`src/rtl/vga_pkg.sv`:
```
// vga_pkg
// Shared definitions for the VGA raster timing generator: default
// 640x480@60 timing constants, the coordinate width and the coordinate type
// used by every producer/consumer of DrawX/DrawY.
package vga_pkg;

  localparam int H_VISIBLE = 640;
  localparam int H_FP      = 16;
  localparam int H_SYNC    = 96;
  localparam int H_BP      = 48;
  localparam int V_VISIBLE = 480;
  localparam int V_FP      = 10;
  localparam int V_SYNC    = 2;
  localparam int V_BP      = 33;

  localparam int H_TOTAL = H_VISIBLE + H_FP + H_SYNC + H_BP;
  localparam int V_TOTAL = V_VISIBLE + V_FP + V_SYNC + V_BP;

  localparam int COORD_W = 10;

  typedef logic [COORD_W-1:0] coord_t;

endpackage

```
`src/rtl/vga_axis_counter.sv`:
```
// vga_axis_counter
// One raster axis: a counter that runs 0..TOTAL-1 and wraps, advancing only
// when enable is high. Used once for the horizontal axis (always enabled)
// and once for the vertical axis (enabled by the horizontal terminal count).
//
// Ports:
//   vga_clk     pixel clock
//   reset       synchronous active-high reset, forces count to 0
//   enable      advance the counter this cycle
//   count       current count (registered)
//   count_next  value count will take at the next edge when not in reset
//   tc          terminal count, high while count == TOTAL-1
module vga_axis_counter
  import vga_pkg::*;
#(
  parameter int TOTAL = H_TOTAL
) (
  input  logic               vga_clk,
  input  logic               reset,
  input  logic               enable,
  output logic [COORD_W-1:0] count,
  output logic [COORD_W-1:0] count_next,
  output logic               tc
);

  localparam coord_t LAST = coord_t'(TOTAL - 1);

  assign tc = (count == LAST);

  // Next value is exposed so the top can decode registered outputs that line
  // up with the counter in the same cycle.
  always_comb begin
    count_next = count;
    if (enable) begin
      count_next = tc ? '0 : count + coord_t'(1);
    end
  end

  always_ff @(posedge vga_clk) begin
    if (reset) begin
      count <= '0;
    end else begin
      count <= count_next;
    end
  end

endmodule

```
`src/rtl/vga_timing_gen.sv`:
```
// vga_timing_gen
// 640x480@60 VGA raster timing from the 25 MHz pixel clock. Produces the
// DrawX/DrawY/blank interface consumed by the renderers, active-low hs/vs for
// the DAC connector, per-line and per-frame strobes and a frame counter.
//
// Ports:
//   vga_clk      pixel clock (only clock)
//   reset        synchronous active-high reset
//   DrawX        current column, 0..H_TOTAL-1
//   DrawY        current row, 0..V_TOTAL-1
//   blank        1 = visible pixel (display enable), 0 = blanking
//   hs, vs       horizontal / vertical sync, active low
//   line_start   1-cycle pulse when DrawX == 0
//   frame_start  1-cycle pulse when (0,0) is reached through a wrap
//   frame_count  completed-frame counter, wraps 255 -> 0
//
// Configuration macro: VGA_PIPE_COMP_EN
//   When defined, blank/hs/vs pass through one extra register stage (reset
//   to 0/1/1) to match the 1-cycle synchronous ROM latency of the renderers.
module vga_timing_gen #(
  parameter int H_VISIBLE = vga_pkg::H_VISIBLE,
  parameter int H_FP      = vga_pkg::H_FP,
  parameter int H_SYNC    = vga_pkg::H_SYNC,
  parameter int H_BP      = vga_pkg::H_BP,
  parameter int V_VISIBLE = vga_pkg::V_VISIBLE,
  parameter int V_FP      = vga_pkg::V_FP,
  parameter int V_SYNC    = vga_pkg::V_SYNC,
  parameter int V_BP      = vga_pkg::V_BP
) (
  input  logic                        vga_clk,
  input  logic                        reset,
  output logic [vga_pkg::COORD_W-1:0] DrawX,
  output logic [vga_pkg::COORD_W-1:0] DrawY,
  output logic                        blank,
  output logic                        hs,
  output logic                        vs,
  output logic                        line_start,
  output logic                        frame_start,
  output logic [7:0]                  frame_count
);

  import vga_pkg::*;

  localparam int H_TOTAL = H_VISIBLE + H_FP + H_SYNC + H_BP;
  localparam int V_TOTAL = V_VISIBLE + V_FP + V_SYNC + V_BP;

  if (H_TOTAL > 1024 || V_TOTAL > 1024) begin : g_total_check
    $error("vga_timing_gen: H_TOTAL/V_TOTAL must not exceed 1024");
  end

  localparam coord_t H_VIS_END  = coord_t'(H_VISIBLE);
  localparam coord_t H_SYNC_BEG = coord_t'(H_VISIBLE + H_FP);
  localparam coord_t H_SYNC_END = coord_t'(H_VISIBLE + H_FP + H_SYNC - 1);
  localparam coord_t V_VIS_END  = coord_t'(V_VISIBLE);
  localparam coord_t V_SYNC_BEG = coord_t'(V_VISIBLE + V_FP);
  localparam coord_t V_SYNC_END = coord_t'(V_VISIBLE + V_FP + V_SYNC - 1);

  coord_t hc, vc, hc_next, vc_next;
  logic   h_tc, v_tc;
  logic   frame_wrap;
  logic   blank_r, hs_r, vs_r;

  vga_axis_counter #(.TOTAL(H_TOTAL)) u_h_counter (
    .vga_clk    (vga_clk),
    .reset      (reset),
    .enable     (1'b1),
    .count      (hc),
    .count_next (hc_next),
    .tc         (h_tc)
  );

  vga_axis_counter #(.TOTAL(V_TOTAL)) u_v_counter (
    .vga_clk    (vga_clk),
    .reset      (reset),
    .enable     (h_tc),
    .count      (vc),
    .count_next (vc_next),
    .tc         (v_tc)
  );

  assign DrawX = hc;
  assign DrawY = vc;

  // (799, V_TOTAL-1) -> (0,0) is the only way into the origin other than
  // reset, so a reset-entered origin never raises frame_start.
  assign frame_wrap = h_tc & v_tc;

  // Outputs are decoded from the counters' next values so that, once
  // registered, they describe the same pixel as DrawX/DrawY.
  always_ff @(posedge vga_clk) begin
    if (reset) begin
      blank_r     <= 1'b0;
      hs_r        <= 1'b1;
      vs_r        <= 1'b1;
      line_start  <= 1'b0;
      frame_start <= 1'b0;
      frame_count <= 8'd0;
    end else begin
      blank_r     <= (hc_next < H_VIS_END) && (vc_next < V_VIS_END);
      hs_r        <= !((hc_next >= H_SYNC_BEG) && (hc_next <= H_SYNC_END));
      vs_r        <= !((vc_next >= V_SYNC_BEG) && (vc_next <= V_SYNC_END));
      line_start  <= h_tc;
      frame_start <= frame_wrap;
      if (frame_wrap) begin
        frame_count <= frame_count + 8'd1;
      end
    end
  end

`ifdef VGA_PIPE_COMP_EN
  logic blank_q, hs_q, vs_q;

  // Delay the display-enable and syncs by one pixel so they meet the pixel
  // data coming out of the renderers' synchronous ROMs.
  always_ff @(posedge vga_clk) begin
    if (reset) begin
      blank_q <= 1'b0;
      hs_q    <= 1'b1;
      vs_q    <= 1'b1;
    end else begin
      blank_q <= blank_r;
      hs_q    <= hs_r;
      vs_q    <= vs_r;
    end
  end

  assign blank = blank_q;
  assign hs    = hs_q;
  assign vs    = vs_q;
`else
  assign blank = blank_r;
  assign hs    = hs_r;
  assign vs    = vs_r;
`endif

endmodule

```
`config.mk`:
```
export PLATFORM = ihp-sg13g2
export DESIGN_NAME = vga_timing_gen
export DESIGN_NICKNAME = d
export VERILOG_FILES = /design/src/rtl/vga_pkg.sv /design/src/rtl/vga_axis_counter.sv /design/src/rtl/vga_timing_gen.sv
export SDC_FILE = /design/constraint.sdc
export NUM_CORES = 1
export LEC_CHECK = 0
export ABC_AREA = 0
export BUFFER_PORTS_ARGS = -buffer_cell sg13g2_buf_2
export CAP_MARGIN = 10
export CORE_MARGIN = 24
export CORE_UTILIZATION = 59
export DETAILED_ROUTE_END_ITERATION = 6
export GPL_TIMING_DRIVEN = 0
export HOLD_SLACK_MARGIN = 0.08
export PLACE_DENSITY = 0.85
export SYNTH_ARGS = -nofsm -noshare
export SYNTH_HDL_FRONTEND = slang
export SYNTH_HIERARCHICAL = 1
export SYNTH_SLANG_ARGS = --single-unit
```
`constraint.sdc`:
```
create_clock -name vga_clk -period 3.1 [get_ports vga_clk]
set_input_delay 0 -clock vga_clk [delete_from_list [all_inputs] [get_ports vga_clk]]
set_output_delay 0 -clock vga_clk [all_outputs]
set_load 0.02 [all_outputs]
```
Yosys cells after proc, flatten, opt, wreduce, memory -nomap -nowiden
Index checks and enable logic that the tools add are counted.

Reduce and logical (&&, ||, !) cells: 5. $lt $le $gt $ge: 6. Add/sub/neg operators: 3. Multiplexer cells: 3. Bitwise operators: 1. Equal/unequal tests: 2.

Operators with widths (number): 2-to-1 mux 10 bit (3); adder 10 x 1 -> 10 bit, second input constant (2); == test 10 bit, second input constant (2); >= comparator 10 bit, second input constant (1); >= comparator 10 x 9 -> 1 bit, second input constant (1); less-or-equal comparator 10 bit, second input constant (1); less-or-equal comparator 10 x 9 -> 1 bit, second input constant (1); < comparator 10 bit, second input constant (1); < comparator 10 x 9 -> 1 bit, second input constant (1); adder 8 x 1 -> 8 bit, second input constant (1); logical AND 1 bit (3); logical NOT 1 bit (2); bitwise AND 1 bit (1).

Word-level logic and storage cells: 28. Input port bits: 2. Output and inout port bits: 33. Bits in registers: 33.

Longest topological paths before layout
Gate-level depths: netlist of the first run.

Depth after elaboration: 6. Gate-level depth with buffers: 10.

Modules after synthesis
The synthesis of the first run kept the hierarchy.

Modules (own cells, without submodules): vga_timing_gen (sequential area each 636.9 um^2, area an instance 1117.7 um^2, cells each 63, times used 1); vga_axis_counter (u_v_counter) (sequential area each 489.9 um^2, area an instance 974.3 um^2, cells each 56, times used 1); vga_axis_counter (u_h_counter) (sequential area each 489.9 um^2, area an instance 967.0 um^2, cells each 56, times used 1).

Worst setup path after synthesis of the first run
Ideal clock, no wire load.

Kind: register to register. Start point: register u_h_counter.count[2]. End point: register vs_r (netlist: vs). Required time: 2.972 ns. Setup time: 0.128 ns. Arrival time: 1.553 ns. Clock period less this slack: 1.681 ns. Setup slack: 1.419 ns. Stages on the path, launching flop included: 10. Buffers on the path: 0. Path through: dfrbpq_1 and4_2 and3_1 nand4_1 nor3_1 xnor2_1 nor2_1 nor2b_1 and4_1 nand3_1.

Word-level cells in the longest chain between the ends: 5.

RTL lines: from (decl) (line vga_axis_counter.sv:21) `output logic [COORD_W-1:0] count,`; from (signal assigned) (line vga_axis_counter.sv:43) `count <= count_next;`; == test 10 bit (*) (line vga_axis_counter.sv:28) `assign tc = (count == LAST);`; net h_tc (line vga_timing_gen.sv:59) `logic h_tc, v_tc;`; 2-to-1 mux 10 bit (*) (line vga_axis_counter.sv:34) `if (enable) begin`; net vc_next[9] (line vga_timing_gen.sv:58) `coord_t hc, vc, hc_next, vc_next;`; >= comparator 10 x 9 -> 1 bit / less-or-equal comparator 10 x 9 -> 1 bit (equally long branches) (line vga_timing_gen.sv:101) `vs_r <= !((vc_next >= V_SYNC_BEG) && (vc_next <= V_SYNC_END));`; logical AND 1 bit (*) (line vga_timing_gen.sv:101); logical NOT 1 bit (*) (line vga_timing_gen.sv:101); to (signal assigned) (line vga_timing_gen.sv:101); to (decl) (line vga_timing_gen.sv:61) `logic blank_r, hs_r, vs_r;`.

Mark *: on every way through the listed nets, which the timed path passes. The rest lies on a longest branch. A chain may end at the register's enable or synchronous reset.

Worst setup path in the final report of the first run
Start point: register u_h_counter.count[5]. End point: register vs_r (netlist: vs).

Same word-level chain as after synthesis.

==> flow_summary.yaml, run 1 <==
floorplan:
  initial_util_pct: 62.71
  floorplan.tapcells: 0
  die_area_sq_mm: 0.01438
  placement_rows: 18
  floorplan.io_pins: 35
  core-area_sq_mm: 0.004866
  floorplan.die.height_um: 119.9
  die_w_um: 119.9
power:
  worst_ir_drop_vdd_uv: 1049
  leakagePower_nw: 83.78
  power_per_cell_area_mw_per_mm2: 213.8
timing:
  hold-worst-slack_ns: 0.3514
  final-max-slew-violation-count: 0
  transition_time_at_the_pin_with_the_least_slew_margin_ns: 0.2958
  number_of_max_fanout_violations_in_the_final_report: 0
  finClkSkew_ns: 0.003951
  rsz0062_at_grt: "false"
  min_period_over_period_pct: 68.52
  fin_ws_ns: 0.9759
  final.setup.tns_ns: 0
  hold_viol_final: 0
  finalSetupViolCount: 0
  worst_slew_margin_rel_pct: 88.20
  achievable-frequency_mhz: 470.8
  post-route-min-period_ns: 2.124
clocking:
  cts_repair_resize_count: 0
  postCtsHoldBufs: 1
  cts_post_setup_buffers_inserted: 0
  cts-buffers-inserted: 9
  tritoncts: "done"
  clkLatencyLatePin_ns: 0.22
  clk_pin_slew_ns: 0.04
  cts.sinks: 33
  clockRootBuffer: "sg13g2_buf_4"
  cts.path.max_buffers: 2
  cts_max_level: 3
global_routing:
  grt_pass1_wl_um: 9187
  grt_overflow_total: 0
  antenna_found_initial: 0
  pin_count_of_the_biggest_net_entering_global_routing: 9
  grt_usage_pct: 5.866
  number_of_global_route_vias_before_repair: 1468
final_layout:
  fill_cells: 215
  finish.instance_area_sq_mm: 0.003828
  finish.net_count: 261
  multi_input_comb_area_sq_mm: 0.001357
  synthToLayoutAreaGrowth_pct: 25.45
  num_antenna_cells: 0
  layout-drive-gt1-share_pct: 18.94
  regArea_sq_mm: 0.001617
  layout.cells.most_common_list: "sg13g2_tiehi (35), sg13g2_buf_2 (35), sg13g2_dfrbpq_1 (33)"
run_status:
  outcome: "finished clean"
critical_path:
  critical_path.startpoint_type: "register"
  max_stage_delay_ns: 0.25
  cpMaxStageDelayCell: "sg13g2_nand4_1"
  timing.critical_path.fanout_max: 8
  critical_path.reg2reg.startpoint: "u_h_counter/count[5]$_SDFF_PP0_"
  rr_endpoint: "vs$_SDFF_PP1_"
  critPathCaptureType: "register"
  worst_ep_required_time_ns: 3.19
  critPathKind: "reg2reg"
  worst_r2r_path_depth: 12
  cp.arrival_ns: 2.22
  crit_chain: "buf_1 -> nand3b_1 -> nor2_1 -> and3_1 -> buf_1 -> nand4_1 -> nor3_1 -> xnor2_1 -> nor2_1 -> nor2b_1 -> and4_1 -> nand3_1"
  worst_case_register_to_register_setup_slack_ns: 0.98
drt:
  routed_wirelength_um: 5905
  num_vias: 1474
  route.detailed.drc: 0
  metal3_length_um: 2348
  detail_route.wirelength.metal2_um: 3342
  wire_per_inst_um: 22.37
  drt-vias-per-instance: 5.583
  wl_metal4_um: 210
  drtIter0Drc: 103
  ant_nets: 0
  first_pass_iters: 4
hold_path:
  hold_path_depth: 2
  worst_hold_path_type: "reg2reg"
  timing.hold.worst.start: "frame_count[4]$_SDFFE_PP0P_"
  whs_endpoint: "frame_count[4]$_SDFFE_PP0P_"
placed_design:
  place.detailed.hpwl_um: 4640
  pre_cts_slack_ns: 1.023
  post_dp_cell_area_sq_mm: 0.003643
  placement.io_buffers: 34
  gp_congestion: 0.5162
flow_run:
  max_cap_violations: 0
synthesis:
  synthCells: 174
  syn_avg_cell_area_sq_um: 17.54
  ys.warnings.count: 5
  mappedNetlistArea_sq_mm: 0.003052
==> sequential cells by signal, summed over array words and instances, names as in the netlist <==
signal	count
hs	1
blank	1
line_start	1
u_v_counter/count	10
frame_count	8
vs	1
u_h_counter/count	10
frame_start	1
==> per-stage QoR <==
| step | power [mW] | utilization, % | std cells |
|---|---|---|---|
| 2_1_floorplan | 0.5961 | - | 206 |
| 5_1_grt | 0.8452 | 78.67 | 264 |
| 4_1_cts | 0.8218 | 78.67 | 264 |
| 3_5_place_dp | 0.6044 | 74.87 | 247 |
| 6_report | 0.8186 | 78.67 | 264 |
| 3_3_place_gp | 0.6019 | 73.83 | 240 |
==> metal layers <==
layer | vias up | part of all wire (%) | global-route usage [%]
Metal1 | 757 | - | -
Metal2 | 661 | 57 | 16.29
Metal3 | 54 | 40 | 8.049
Metal4 | 2 | 3.6 | 0.1659
Metal5 | - | 0.068 | 0
==> cell type report <==
class,count,area share [%]
Buffer,3,0.6161
Clock buffer,9,3.412
Clock inverter,7,0.9953
Inverter,6,0.8531
Multi-Input combinational cell,129,35.45
Sequential cell,33,42.23
Tie cell,35,6.635
Timing Repair Buffer,42,9.810
==> worst max-delay path by stage <==
stage	startpoint	end	slack (ns)	cells after the start
after global routing	u_h_counter/count[5]$_SDFF_PP0_	vs$_SDFF_PP1_	0.83	12
final	u_h_counter/count[5]$_SDFF_PP0_	vs$_SDFF_PP1_	0.98	12
after global placement	u_h_counter/count[5]$_SDFF_PP0_	vs$_SDFF_PP1_	1.30	10
after CTS	u_h_counter/count[5]$_SDFF_PP0_	vs$_SDFF_PP1_	1.00	12
after floorplan	u_h_counter/count[2]$_SDFF_PP0_	vs$_SDFF_PP1_	1.42	9
after detailed placement	u_h_counter/count[5]$_SDFF_PP0_	vs$_SDFF_PP1_	1.02	12
==> worst max-delay path, delay by kind of cell, from the launching register on <==
family	cells	cell delay [ns]
buffers and inverters	2	0.32
DFF	1	0.18
and+or+nand+nor	9	1.36
xor gates and xnor gates	1	0.13
==> where the power goes <==
group	switching (mW)	total (mW)	internal, mW
Clock	0.106	0.219	0.113
Combinational	0.0155	0.0227	0.00715
Sequential	0.00252	0.577	0.574
Total	0.124	0.819	0.695
(Power assumes the default switching activity.)
==> inputs of run 2 (changes only) <==
--- a/config.mk
+++ b/config.mk
@@ -9,11 +9,11 @@
 export BUFFER_PORTS_ARGS = -buffer_cell sg13g2_buf_2
 export CAP_MARGIN = 10
 export CORE_MARGIN = 24
-export CORE_UTILIZATION = 59
+export CORE_UTILIZATION = 55
 export DETAILED_ROUTE_END_ITERATION = 6
 export GPL_TIMING_DRIVEN = 0
 export HOLD_SLACK_MARGIN = 0.08
-export PLACE_DENSITY = 0.85
+export PLACE_DENSITY = 0.8
 export SYNTH_ARGS = -nofsm -noshare
 export SYNTH_HDL_FRONTEND = slang
 export SYNTH_HIERARCHICAL = 1
==> constraint.sdc (replaced) <==
create_clock -name vga_clk -period 2.1 [get_ports vga_clk]
set_input_delay 0 -clock vga_clk [delete_from_list [all_inputs] [get_ports vga_clk]]
set_output_delay 0 -clock vga_clk [all_outputs]
set_load 0.02 [all_outputs]
==> run 2 against run 1 <==
Compared with the run above: wire length shrank 7.8%; via count fell by 8.1%; highest routed layer is now Metal4; combinational power is 44% higher; sequential power is 48% higher.
==> flow_summary.yaml, run 2 (synthesis gave the netlist of run 1 again) <==
timing:
  achievable-frequency_mhz: 524.5
  transition_time_at_the_pin_with_the_least_slew_margin_ns: 0.3133
  min_period_over_period_pct: 90.78
  final-max-slew-violation-count: 0
  hold_viol_final: 0
  final.setup.tns_ns: 0
  rsz0062_at_grt: "false"
  number_of_max_fanout_violations_in_the_final_report: 0
  worst_slew_margin_rel_pct: 87.50
  post-route-min-period_ns: 1.906
  finClkSkew_ns: 0.004198
  hold-worst-slack_ns: 0.3362
  finalSetupViolCount: 0
drt:
  drt-vias-per-instance: 5.094
  routed_wirelength_um: 5442
  drtIter0Drc: 71
  ant_nets: 0
  route.detailed.drc: 0
  wire_per_inst_um: 20.46
  num_vias: 1355
  first_pass_iters: 4
placed_design:
  gp_congestion: 0.5021
  place.detailed.hpwl_um: 4265
  placement.io_buffers: 34
  post_dp_cell_area_sq_mm: 0.003643
clocking:
  cts.path.max_buffers: 2
  cts_max_level: 3
  cts.sinks: 33
  clkLatencyLatePin_ns: 0.22
  clk_pin_slew_ns: 0.04
  tritoncts: "done"
  cts-buffers-inserted: 9
  clockRootBuffer: "sg13g2_buf_4"
power:
  share_clk_of_total_power_pct: 26.5
  p_total_mw: 1.204
  worst_ir_drop_vdd_uv: 3220
  seq_power_share_pct: 70.7
  power_per_cell_area_mw_per_mm2: 312.9
  p_comb_share_pct: 2.7
  switchingPower_mw: 0.1781
  netSwitchingFraction_pct: 14.80
  leakagePower_nw: 114.3
  cellInternalPower_mw: 1.025
final_layout:
  num_antenna_cells: 0
  fill_cells: 254
  layout-drive-gt1-share_pct: 19.92
  reg.largest.list: "u_h_counter/count (10), u_v_counter/count (10), frame_count (8)"
  layout.cells.most_common_list: "sg13g2_buf_2 (37), sg13g2_tiehi (35), sg13g2_dfrbpq_1 (33)"
  synthToLayoutAreaGrowth_pct: 26.04
  finish.instance_area_sq_mm: 0.003847
  finish.net_count: 263
  final_common_cell: "sg13g2_buf_2"
global_routing:
  grt_pass1_wl_um: 8690
  antenna_found_initial: 0
  number_of_global_route_vias_before_repair: 1374
  grt_overflow_total: 0
  pin_count_of_the_biggest_net_entering_global_routing: 9
  grt_usage_pct: 5.227
critical_path:
  cpMaxStageDelayCell: "sg13g2_and4_1"
  critPathCaptureType: "register"
  cp.arrival_ns: 2.00
  critical_path.startpoint_type: "register"
  timing.critical_path.fanout_max: 8
  critPathKind: "reg2reg"
  max_stage_delay_ns: 0.20
  crit_start: "u_h_counter/count[5]$_SDFF_PP0_"
  timing.critical_path.max_delay_family: "simple AND/OR/NAND/NOR gates"
  crit_buf_inv: 3
  critical_path.reg2reg.startpoint: "u_h_counter/count[5]$_SDFF_PP0_"
  worst_ep_required_time_ns: 2.20
  crit_chain: "buf_1 -> nand3b_1 -> nor2_1 -> and3_2 -> buf_2 -> nand4_1 -> buf_2 -> nor3_1 -> xnor2_1 -> nor2_1 -> nor2b_1 -> and4_1 -> nand3_1"
floorplan:
  core-area_sq_mm: 0.005343
  die_w_um: 122.5
  placement_rows: 19
  floorplan.io_pins: 35
  die_area_sq_mm: 0.01500
  floorplan.tapcells: 0
  floorplan.die.height_um: 122.5
  initial_util_pct: 57.11
hold_path:
  worst_hold_path_type: "reg2reg"
  timing.hold.worst.start: "frame_count[4]$_SDFFE_PP0P_"
flow_run:
  max_cap_violations: 0
run_status:
  outcome: "finished clean"
==> run 2: cell types whose count changed in the layout (fill, tap and decap cells not counted), sizes merged <==
cell  change
buf       +2
==> run 2: stage by stage <==
step                      std cells  setup WS [ns]  utilization [%]
final                           266         0.1936            71.99
after global routing            266        0.03972            71.99
after CTS                       264        0.03913            71.65
after detailed placement        247        0.05590            68.18
after global placement          240         0.2146            67.23
after floorplan                 206         0.4192                -
==> run 2: timing repair <==
action	CTS	global route
hold buffers	1	0
setup endpoints to repair	0	2
setup buffers	0	2
gates resized for setup	0	2
endpoints found under the hold margin	1	0
==> run 2: final timing paths <==
check                                 to  slack (ns)  cells after the start
max                        vs$_SDFF_PP1_        0.19                     13
min          frame_count[4]$_SDFFE_PP0P_        0.34                      2
max reg2reg                vs$_SDFF_PP1_        0.19                     13
min reg2reg  frame_count[4]$_SDFFE_PP0P_        0.34                      2
==> run 2: power groups by stage <==
| stage | logic, mW | clock network (mW) | registers (mW) |
|---|---|---|---|
| after floorplan | 0.0167 | 0 | 0.863 |
| after global placement | 0.0279 | 0 | 0.861 |
| after detailed placement | 0.0307 | 0 | 0.861 |
| after CTS | 0.0320 | 0.330 | 0.851 |
| after global routing | 0.0370 | 0.360 | 0.851 |
| final | 0.0328 | 0.319 | 0.852 |
==> run 2: layout make-up <==
| class | count | area [sq um] | share of cell area, % |
|---|---|---|---|
| Buffer | 3 | 23.59 | 0.6132 |
| Tie cell | 35 | 254.0 | 6.604 |
| Sequential cell | 33 | 1617 | 42.03 |
| Multi-Input combinational cell | 129 | 1357 | 35.28 |
| Clock inverter | 7 | 38.10 | 0.9906 |
| Clock buffer | 9 | 130.6 | 3.396 |
| Inverter | 6 | 32.66 | 0.8491 |
| Timing Repair Buffer | 44 | 393.7 | 10.24 |
==> run 2: routing by layer <==
metal | track usage (%) | wire, um | vias up
Metal1 | - | - | 767
Metal2 | 13.62 | 3059 | 567
Metal5 | 0 | 0 | -
Metal3 | 7.956 | 2280 | 21
Metal4 | 0 | 101 | 0
==> run 2: tightest hold or removal path: cells and delay by family (launching register included) <==
family,cells,cell delay [ns]
AOI/OAI and AO/OA,2,0.10
DFF,1,0.20
==> inputs of run 3 (changes only) <==
--- a/config.mk
+++ b/config.mk
@@ -8,8 +8,10 @@
 export ABC_AREA = 0
 export BUFFER_PORTS_ARGS = -buffer_cell sg13g2_buf_2
 export CAP_MARGIN = 10
+export CELL_PAD_IN_SITES_DETAIL_PLACEMENT = 1
+export CELL_PAD_IN_SITES_GLOBAL_PLACEMENT = 1
 export CORE_MARGIN = 24
-export CORE_UTILIZATION = 55
+export CORE_UTILIZATION = 44
 export DETAILED_ROUTE_END_ITERATION = 6
 export GPL_TIMING_DRIVEN = 0
 export HOLD_SLACK_MARGIN = 0.08
==> run 3 against run 2 <==
Compared with the run above: count of clock-buffer cells in the layout unchanged; clock power increased by 4%; maximum frequency decreased by 0.76%; worst setup slack got worse by 0.015 ns; global-route usage about the same; flip-flop and latch count unchanged; die area increased by 15%; non-clock buffer count decreased by 1; via count increased by 3.6%; cell count decreased by 0.38%; critical endpoint unchanged; largest cell class unchanged.
==> flow_summary.yaml, run 3 (synthesis gave the netlist of run 1 again) <==
drt:
  num_vias: 1404
  routed_wirelength_um: 6113
  ant_nets: 0
  drtIter0Drc: 83
  wire_per_inst_um: 23.07
  drt-vias-per-instance: 5.298
  first_pass_iters: 4
  route.detailed.drc: 0
timing:
  min_period_over_period_pct: 91.48
  hold_viol_final: 0
  finClkSkew_ns: 0.003722
  post-route-min-period_ns: 1.921
  achievable-frequency_mhz: 520.5
  transition_time_at_the_pin_with_the_least_slew_margin_ns: 0.3125
  number_of_max_fanout_violations_in_the_final_report: 0
  final.setup.tns_ns: 0
  final-max-slew-violation-count: 0
  finalSetupViolCount: 0
  worst_slew_margin_rel_pct: 87.54
critical_path:
  critical-path-top-cell-by-count: "sg13g2_buf_2"
  worst_case_register_to_register_setup_slack_ns: 0.18
  worst_ep_required_time_ns: 2.20
  crit_buf_inv: 3
  timing.critical_path.max_delay_family: "simple AND/OR/NAND/NOR gates"
  cpMaxStageDelayCell: "sg13g2_and3_2"
  cp.arrival_ns: 2.02
  critPathKind: "reg2reg"
  critical_path_cell_count: 13
  crit_chain: "buf_2 -> nand3b_1 -> nor2_1 -> and3_2 -> buf_2 -> nand4_1 -> buf_2 -> nor3_1 -> xnor2_1 -> nor2_1 -> nor2b_1 -> and4_1 -> nand3_1"
  critical_path.startpoint_type: "register"
  max_stage_delay_ns: 0.20
  worst_r2r_path_depth: 13
  timing.critical_path.fanout_max: 8
  critPathCaptureType: "register"
power:
  p_total_mw: 1.216
  share_clk_of_total_power_pct: 27.3
  leakagePower_nw: 156.6
  switchingPower_mw: 0.1910
  netSwitchingFraction_pct: 15.70
  cellInternalPower_mw: 1.025
  power_per_cell_area_mw_per_mm2: 316.7
  p_comb_share_pct: 2.8
  worst_ir_drop_vdd_uv: 1908
  seq_power_share_pct: 70.0
run_status:
  outcome: "finished clean"
final_layout:
  num_antenna_cells: 0
  synthToLayoutAreaGrowth_pct: 25.86
  final_common_cell: "sg13g2_buf_2"
  fill_cells: 481
  final_core_util_pct: 58.27
  reg.largest.list: "u_h_counter/count (10), u_v_counter/count (10), frame_count (8)"
  layout-drive-gt1-share_pct: 20.38
  finish.net_count: 262
  layout.cells.most_common_list: "sg13g2_buf_2 (38), sg13g2_tiehi (35), sg13g2_dfrbpq_1 (33)"
clocking:
  cts.path.max_buffers: 2
  clockRootBuffer: "sg13g2_buf_4"
  cts-buffers-inserted: 9
  cts.sinks: 33
  clk_pin_slew_ns: 0.04
  cts_max_level: 3
  clkLatencyLatePin_ns: 0.22
  tritoncts: "done"
global_routing:
  grt_usage_pct: 5.216
  number_of_global_route_vias_before_repair: 1538
  pin_count_of_the_biggest_net_entering_global_routing: 9
  antenna_found_initial: 0
  grt_pass1_wl_um: 9986
  grt_overflow_total: 0
floorplan:
  floorplan.die.height_um: 131.3
  floorplan.io_pins: 35
  core-area_sq_mm: 0.006592
  die_w_um: 131.3
  initial_util_pct: 46.30
  die_area_sq_mm: 0.01723
  floorplan.tapcells: 0
  placement_rows: 21
flow_run:
  max_cap_violations: 0
hold_path:
  worst_hold_path_type: "reg2reg"
  hold_path_depth: 2
placed_design:
  gp_congestion: 0.5009
  place.detailed.hpwl_um: 4760
  placement.io_buffers: 34
[run 3: path summary, 6_finish.rpt]
| kind | start | endpoint |
|---|---|---|
| min | frame_count[4]$_SDFFE_PP0P_ | frame_count[4]$_SDFFE_PP0P_ |
| max reg2reg | u_h_counter/count[5]$_SDFF_PP0_ | vs$_SDFF_PP1_ |
| max | u_h_counter/count[5]$_SDFF_PP0_ | vs$_SDFF_PP1_ |
| min reg2reg | frame_count[4]$_SDFFE_PP0P_ | frame_count[4]$_SDFFE_PP0P_ |
[run 3: metrics by stage]
stage | instance area [sq um] | instances | worst slack (ns) | hold slack (ns)
after floorplan | 3284 | 206 | 0.4192 | 0.05272
after global routing | 3841 | 265 | -0.001433 | 0.3663
after detailed placement | 3643 | 247 | 0.02539 | 0.2456
final | 3841 | 265 | 0.1789 | 0.3368
after global placement | 3593 | 240 | 0.1610 | 0.2058
after CTS | 3828 | 264 | 0.01049 | 0.3427
[run 3: routing by layer]
layer   vias up  wire, um  GRT usage [%]
Metal5        -         0              0
Metal4        0        88              0
Metal3       26      2447          7.487
Metal2      618      3577          14.16
Metal1      760         -              -
[run 3: tightest hold or removal path, stage by stage, from the launching register on]
cell             delay [ns]
sg13g2_dfrbpq_1        0.20
sg13g2_o21ai_1         0.05
sg13g2_a21oi_1         0.05
[run 3: power by group through the flow]
stage / clock network (mW) / registers (mW) / logic [mW]
after floorplan: 0 / 0.863 / 0.0167
after global placement: 0 / 0.861 / 0.0289
after detailed placement: 0 / 0.861 / 0.0316
after CTS: 0.344 / 0.851 / 0.0328
after global routing: 0.376 / 0.850 / 0.0389
final: 0.332 / 0.851 / 0.0338
[run 3: cell type report]
cell class	count	area, sq um	area share, %
plain buffers	3	23.59	0.6141
clock buffers	9	130.6	3.401
clock inverters	7	38.10	0.9920
inverters	6	32.66	0.8503
multi-input cells	129	1357	35.33
flip-flops and latches	33	1617	42.09
tie cells	35	254.0	6.613
repair buffers	43	388.3	10.11
[run 3: repair_timing]
item                                    4_1_cts  5_1_grt
endpoints found under the hold margin         2        0
resized for setup                             0        3
hold buffers                                  1        0
endpoints found under the setup margin        0        2
setup buffers                                 0        1
